===== src/rtl/byte_unstriping_pkg.sv =====
// Shared constants and FSM encoding for the lane striper/unstriper pair.
package byte_unstriping_pkg;

   localparam int VALID_BIT = 8;
   localparam int WORD_W    = VALID_BIT + 1;

   typedef enum logic [1:0] {
      ST_IDLE  = 2'd0,
      ST_EMIT0 = 2'd1,
      ST_EMIT1 = 2'd2
   } state_t;

endpackage


===== src/rtl/byte_unstriping.sv =====
// Merges two half-rate lanes back into one full-rate byte stream, flagging
// order and strobe-spacing violations and counting delivered words.
module byte_unstriping
   import byte_unstriping_pkg::*;
#(
   parameter int WIDTH   = VALID_BIT,
   parameter int COUNT_W = 16
) (
   input  logic               clk2f,
   input  logic               reset_L,
   input  logic               lane_strobe,
   input  logic [WIDTH:0]     lane0,
   input  logic [WIDTH:0]     lane1,
   output logic [WIDTH:0]     dataout0,
   output logic               active,
   output logic               err_order,
   output logic               err_strobe,
   output logic [COUNT_W-1:0] word_count
);

   state_t               state_r;
   state_t               state_nxt_s;
   logic [WIDTH:0]       hold0_r;
   logic [WIDTH:0]       hold1_r;
   logic [WIDTH:0]       dataout0_r;
   logic                 active_r;
   logic                 err_order_r;
   logic                 err_strobe_r;
   logic [COUNT_W-1:0]   word_count_r;

   logic                 strobe_go_s;
   logic                 strobe_bad_s;
   logic                 load_s;
   logic [WIDTH:0]       out_nxt_s;
   logic                 err_order_nxt_s;
   logic                 err_strobe_nxt_s;

   assign strobe_go_s  = lane_strobe & lane0[WIDTH];
   assign strobe_bad_s = lane_strobe & ~lane0[WIDTH] & lane1[WIDTH];

   // State register; active mirrors the state it is updated with.
   always_ff @(posedge clk2f or negedge reset_L) begin
      if (!reset_L) begin
         state_r  <= ST_IDLE;
         active_r <= 1'b0;
      end else begin
         state_r  <= state_nxt_s;
         active_r <= (state_nxt_s != ST_IDLE);
      end
   end

   // Next-state decode.
   always_comb begin
      state_nxt_s = ST_IDLE;
      case (state_r)
         ST_IDLE: begin
            if (strobe_go_s) begin
               state_nxt_s = ST_EMIT0;
            end else begin
               state_nxt_s = ST_IDLE;
            end
         end
         ST_EMIT0: state_nxt_s = ST_EMIT1;
         ST_EMIT1: begin
            if (strobe_go_s) begin
               state_nxt_s = ST_EMIT0;
            end else begin
               state_nxt_s = ST_IDLE;
            end
         end
         default: state_nxt_s = ST_IDLE;
      endcase
   end

   // Output decode: next stream word, hold load and error pulses.
   always_comb begin
      out_nxt_s        = {(WIDTH+1){1'b0}};
      load_s           = 1'b0;
      err_order_nxt_s  = 1'b0;
      err_strobe_nxt_s = 1'b0;
      case (state_r)
         ST_IDLE: begin
            load_s          = strobe_go_s;
            err_order_nxt_s = strobe_bad_s;
         end
         ST_EMIT0: begin
            out_nxt_s        = hold0_r;
            err_strobe_nxt_s = lane_strobe;
         end
         ST_EMIT1: begin
            // An invalid second byte marks an odd-length tail: emit idle.
            if (hold1_r[WIDTH]) begin
               out_nxt_s = hold1_r;
            end else begin
               out_nxt_s = {(WIDTH+1){1'b0}};
            end
            load_s          = strobe_go_s;
            err_order_nxt_s = strobe_bad_s;
         end
         default: begin
            out_nxt_s = {(WIDTH+1){1'b0}};
         end
      endcase
   end

   // Holding registers, stream output, error pulses and saturating word count.
   always_ff @(posedge clk2f or negedge reset_L) begin
      if (!reset_L) begin
         hold0_r      <= {(WIDTH+1){1'b0}};
         hold1_r      <= {(WIDTH+1){1'b0}};
         dataout0_r   <= {(WIDTH+1){1'b0}};
         err_order_r  <= 1'b0;
         err_strobe_r <= 1'b0;
         word_count_r <= {COUNT_W{1'b0}};
      end else begin
         if (load_s) begin
            hold0_r <= lane0;
            hold1_r <= lane1;
         end
         dataout0_r   <= out_nxt_s;
         err_order_r  <= err_order_nxt_s;
         err_strobe_r <= err_strobe_nxt_s;
         if (out_nxt_s[WIDTH] && (word_count_r != {COUNT_W{1'b1}})) begin
            word_count_r <= word_count_r + {{(COUNT_W-1){1'b0}}, 1'b1};
         end
      end
   end

   assign dataout0   = dataout0_r;
   assign active     = active_r;
   assign err_order  = err_order_r;
   assign err_strobe = err_strobe_r;
   assign word_count = word_count_r;

endmodule


===== config.mk =====
export PLATFORM = ihp-sg13g2
export DESIGN_NAME = byte_unstriping
export DESIGN_NICKNAME = d
export VERILOG_FILES = /design/src/rtl/byte_unstriping_pkg.sv /design/src/rtl/byte_unstriping.sv
export SDC_FILE = /design/constraint.sdc
export NUM_CORES = 1
export LEC_CHECK = 0
export BUFFER_PORTS_ARGS = -buffer_cell sg13g2_buf_2
export CORE_ASPECT_RATIO = 1.1
export CORE_MARGIN = 17
export CORE_UTILIZATION = 30
export CTS_CLUSTER_DIAMETER = 80
export DETAILED_ROUTE_END_ITERATION = 7
export GPL_TIMING_DRIVEN = 0
export PLACE_DENSITY = 0.56
export REMOVE_ABC_BUFFERS = 1
export SYNTH_ARGS = -nofsm -noshare
export SYNTH_HDL_FRONTEND = slang
export SYNTH_SLANG_ARGS = --single-unit
export TNS_END_PERCENT = 1

===== constraint.sdc =====
create_clock -name clk2f -period 1.7 [get_ports clk2f]
set_input_delay 0.51 -clock clk2f [delete_from_list [all_inputs] [get_ports clk2f]]
set_output_delay 0.51 -clock clk2f [all_outputs]
set_load 0.01 [all_outputs]

* Word level (Yosys, flattened, before mapping)
Index checks and enable logic that the tools add are counted.
Word-level totals: bits of input ports 21, register bits 48
Operators by class: muxes and demuxes 7, $add $sub $neg 1, bitwise gates (word level) 4, eq/ne operators 3, reductions and logical operators 4
Operators with widths (number):
- 9-bit case mux with 2 select lines | 1
- 16-bit by 1-bit adder with 16-bit output, second input constant | 1
- 16-bit != test, second input constant | 1
- 9-bit 2-to-1 mux | 1
- 1-bit 2-to-1 mux | 4
- 2-bit case mux with 2 select lines | 1
- 1-bit AND | 3
- 2-bit by 1-bit == test with 1-bit output, second input constant | 1
- 2-bit == test, second input constant | 1
- 2-bit zero test | 1
- 2-bit nonzero test | 1
- 2-bit OR reduction | 1
- 1-bit logical AND | 1
- 1-bit inverter | 1

* Depth between registers and ports, before layout
depth in word-level cells 4, gate-level depth with buffers 6

* Least setup slack after synthesis
No wires, ideal clock.
path kind input port to flip-flop, start point input port lane_strobe, end point register hold0_r[0], setup slack 0.563 ns, setup time 0.122 ns, stages 4, data arrival time 1.015 ns, required time 1.578 ns, cell sequence nor2b_1 nand2_1 buf_1 mux2_1
On the way: word-level cells in the longest chain between the ends 2
RTL lines:
- start, declared | RTL line byte_unstriping.sv:11 | input logic lane_strobe,
- 1-bit AND | RTL line byte_unstriping.sv:38 | assign strobe_go_s = lane_strobe & lane0[WIDTH];
- 1-bit 2-to-1 mux | RTL line byte_unstriping.sv:81 | case (state_r)
- end signal, assigned | RTL line byte_unstriping.sv:109 | hold0_r <= {(WIDTH+1){1'b0}};
- end signal, assigned | RTL line byte_unstriping.sv:117 | hold0_r <= lane0;
- end, declared | RTL line byte_unstriping.sv:23 | logic [WIDTH:0] hold0_r;
Every way passes these cells. A chain may end at the register's enable or synchronous reset.

* Final worst setup path
start point register state_r[1], end point register word_count_r[11] (netlist: word_count[11])
On the way: word-level cells in the longest chain between the ends 3, elaborated cells between the ends (all ways) 4, those cells by class 2 x eq/ne; 1 x mux; 1 x reduce/logical
RTL lines:
- start, declared | RTL line byte_unstriping.sv:21 | state_t state_r;
- start signal, assigned | RTL line byte_unstriping.sv:47 | state_r <= state_nxt_s;
- 2-bit == test or 2-bit by 1-bit == test with 1-bit output (tied branches) | RTL line byte_unstriping.sv:81
- 9-bit case mux with 2 select lines * | RTL line byte_unstriping.sv:81
- 1-bit logical AND * | RTL line byte_unstriping.sv:123 | if (out_nxt_s[WIDTH] && (word_count_r != {COUNT_W{1'b1}})) begin
- end signal, assigned | RTL line byte_unstriping.sv:114 | word_count_r <= {COUNT_W{1'b0}};
- end signal, assigned | RTL line byte_unstriping.sv:124 | word_count_r <= word_count_r + {{(COUNT_W-1){1'b0}}, 1'b1};
- end, declared | RTL line byte_unstriping.sv:29 | logic [COUNT_W-1:0] word_count_r;
Every way passes the cells marked *; elsewhere a longest branch is shown, timed or not.

==> metrics.md <==
| Metric | Value |
|---|---|
| Status | finished clean |
| Vias in the first global route | 1605 |
| Setup WS pre-CTS | 0.2185 ns |
| Share of cells above drive strength 1 | 26.14% |
| Total number of yosys warnings | 1 |
| Nets | 264 |
| DRC viols | 0 |
| CP top delay family | simple AND/OR/NAND/NOR gates |
| Die width | between 100 and 150 µm |
| CP Class | reg -> reg |
| Worst hold-check path type | reg -> reg |
| Synth Instances | 177 |
| CP cell instances | buf_1 > nand3b_1 > a21o_1 > nor4_2 > xor2_1 |
| CTS tree | built |
| Postcts setup bufs | 0 |
| Worst IR Drop VDD | 0.003654 V |
| Clock buffers created by TritonCTS | 9 |
| Drt pass-1 iters | 4 |
| Port buffer count | 48 |
| Gr usage total | 4.619% |
| Final-report hold violation count | 0 |
| PwrDens | 573.7 nW/µm² |
| Commonest non-fill, non-tap cells in the layout | dfrbpq_1, buf_2, nand2_1 |
| Die height | 151.6 µm |
| Worst skew pair latency | 0.23 ns |
| Via count | between 1000 and 1500 |
| Skew final | approximately 0.0046 ns |
| Clock slew at reported path FFs | approximately 0.05 ns |
| Leak Pwr | 505.6 nW |
| CORE AREA | 12080 µm² |
| Clock Path Buffers | 2 |
| Largest net degree at the start of global routing | 9 |
| Fin. max-slew vios | 0 |
| Final Worst Setup Slack | 0.3213 ns |
| Routed Antenna Nets | 0 |
| Synth area leaders | dfrbpq_1, mux2_1, nand2_1 |
| Critical path arrival | ~1.5 ns |
| Area Growth Syn to Fin | 15.72% |
| Worst setup EP type | flip-flop |
| Netlist cell types | 25 |
| Critical path's largest stage delay | 0.26 ns |
| Die area | 21370 µm² |
| Seq/Total Area, Yosys | between 60 and 70% |
| Actual slew at the worst max-slew pin | 0.4151 ns |
| Max-fanout violation count | 0 |
| Fillers | 753 |
| Overall Power | 2.505 mW |
| # Max-Cap Violations | 0 |
| Setup tns final | 0 ns |
| CP max FO | 8 |
| Final worst path period share | about four fifths |
| Minimum clock period | about 1.4 ns |
| Antenna Diode Count | 0 |
| WL per Instance | around 29 µm |
| I/O Pins | 49 |
| First-pass GRT wire length | approximately 11000 µm |
| Post-DP HPWL | 5182 µm |
| Synthesized flop and latch total | 48 |
| Starting Density | 31.23% |
| H-tree depth | 3 |
| Rows | 30 |
| Final setup fails | 0 |
| Initial antenna violation count | 0 |
| CTS root buffer | buf_4 |
| CP required | 1.81 ns |
| Post-Syn Area | 3774 µm² |
| Worst setup SP type | flip-flop |
| # Taps | 0 |
| Via density | roughly 5.9 |
| Maximum clock rate | 725.3 MHz |
| Worst slew margin | between 80% and 90% |
| Largest area contributor in the netlist | dfrbpq_1 |
| WP buf/inv | 1 |
| Post-Syn Area per Cell | 21.32 µm² |
| Grt ovf | 0 |
| Clock Sink Count | 48 |
| Hold_buf cts | 0 |
| Slowest CP cell | a21o_1 |
| Gpl congestion | slightly below 0.5 |
| Final wirelength | 6889 µm |
| Starting DRT DRC Count | 71 |
| Post_cts resized | 0 |
| Area share of the largest cell type after synthesis | 62.31% |
| RSZ-0062 raised after global routing | no |
==> cells by family (layout without fill, tap and decap cells) <==
family / count (synthesis) / in the layout / share of synthesized area, %
and+or+nand+nor: 71 / 71 / 18.13
DFF: 48 / 48 / 62.31
AOI/OAI and AO/OA: 25 / 25 / 6.106
muxes: 21 / 21 / 10.10
buffers and inverters: 9 / 73 / 2.212
xor gates and xnor gates: 3 / 3 / 1.154
==> worst register-to-register path, stage by stage (launching register included) <==
cell and delay [ns]:
dfrbpq_1 0.22, buf_1 0.21, nand3b_1 0.21, a21o_1 0.26
nor4_2 0.22, xor2_1 0.15
==> state kept, by name (all words and copies together), names as in the netlist <==
register,flops
word_count,16
dataout0,9
hold0_r,9
hold1_r,9
state_r,2
active,1
err_order,1
err_strobe,1
==> worst paths after layout <==
path                       startpoint              to  slack [ns]  cells after the start
min in group asynchronous     reset_L   word_count[9]        0.48                      1
min reg2reg                hold0_r[0]     dataout0[0]        0.29                      2
max reg2reg                state_r[1]  word_count[11]        0.32                      5
min                        hold0_r[0]     dataout0[0]        0.29                      2
max                        state_r[1]  word_count[11]        0.32                      5
max in group asynchronous     reset_L      hold1_r[4]        0.65                      3
==> synthesized netlist by cell type <==
master / count
a21o_1: 1
a21oi_1: 12
and2_1: 6
and3_1: 1
and4_1: 1
buf_1: 4
buf_4: 1
buf_8: 1
dfrbpq_1: 48
inv_1: 3
mux2_1: 21
nand2_1: 26
nand2b_1: 3
nand3_1: 5
nand3b_1: 2
nand4_1: 6
nor2_1: 7
nor2b_1: 4
nor3_1: 1
nor3_2: 1
nor4_1: 1
nor4_2: 5
o21ai_1: 12
or2_1: 2
xor2_1: 3
==> final cells by class <==
class                      count  area (µm²)  share of cell area, %
multi-input combinational    120        1339                  30.66
clock buffer                   9       130.6                  2.991
timing repair buffer          61       529.8                  12.13
sequential                    48        2351                  53.84
inverter                       3       16.33                 0.3739
==> power by group <==
group | internal, mW | switching (mW)
Combinational | 0.131 | 0.149
Sequential | 1.71 | 0.0763
Clock | 0.195 | 0.241
==> per-stage QoR <==
stage	hold WS (ns)	instance area, µm²	std cells	utilization, %
final	0.2851	4367	241	36.14
after global routing	0.3062	4367	241	36.14
after CTS	0.2878	4367	241	36.14
after detailed placement	0.2756	4237	232	35.06
after global placement	0.2728	4142	219	34.28
after floorplan	0.2624	3707	171	-
==> per-layer routing <==
metal	vias up	GRT usage, %	routed length, µm
Metal2	636	10.89	3570
Metal5	-	0	0
Metal4	0	0	36
Metal3	12	7.856	3281
Metal1	785	-	-
(Power assumes the default switching activity.)
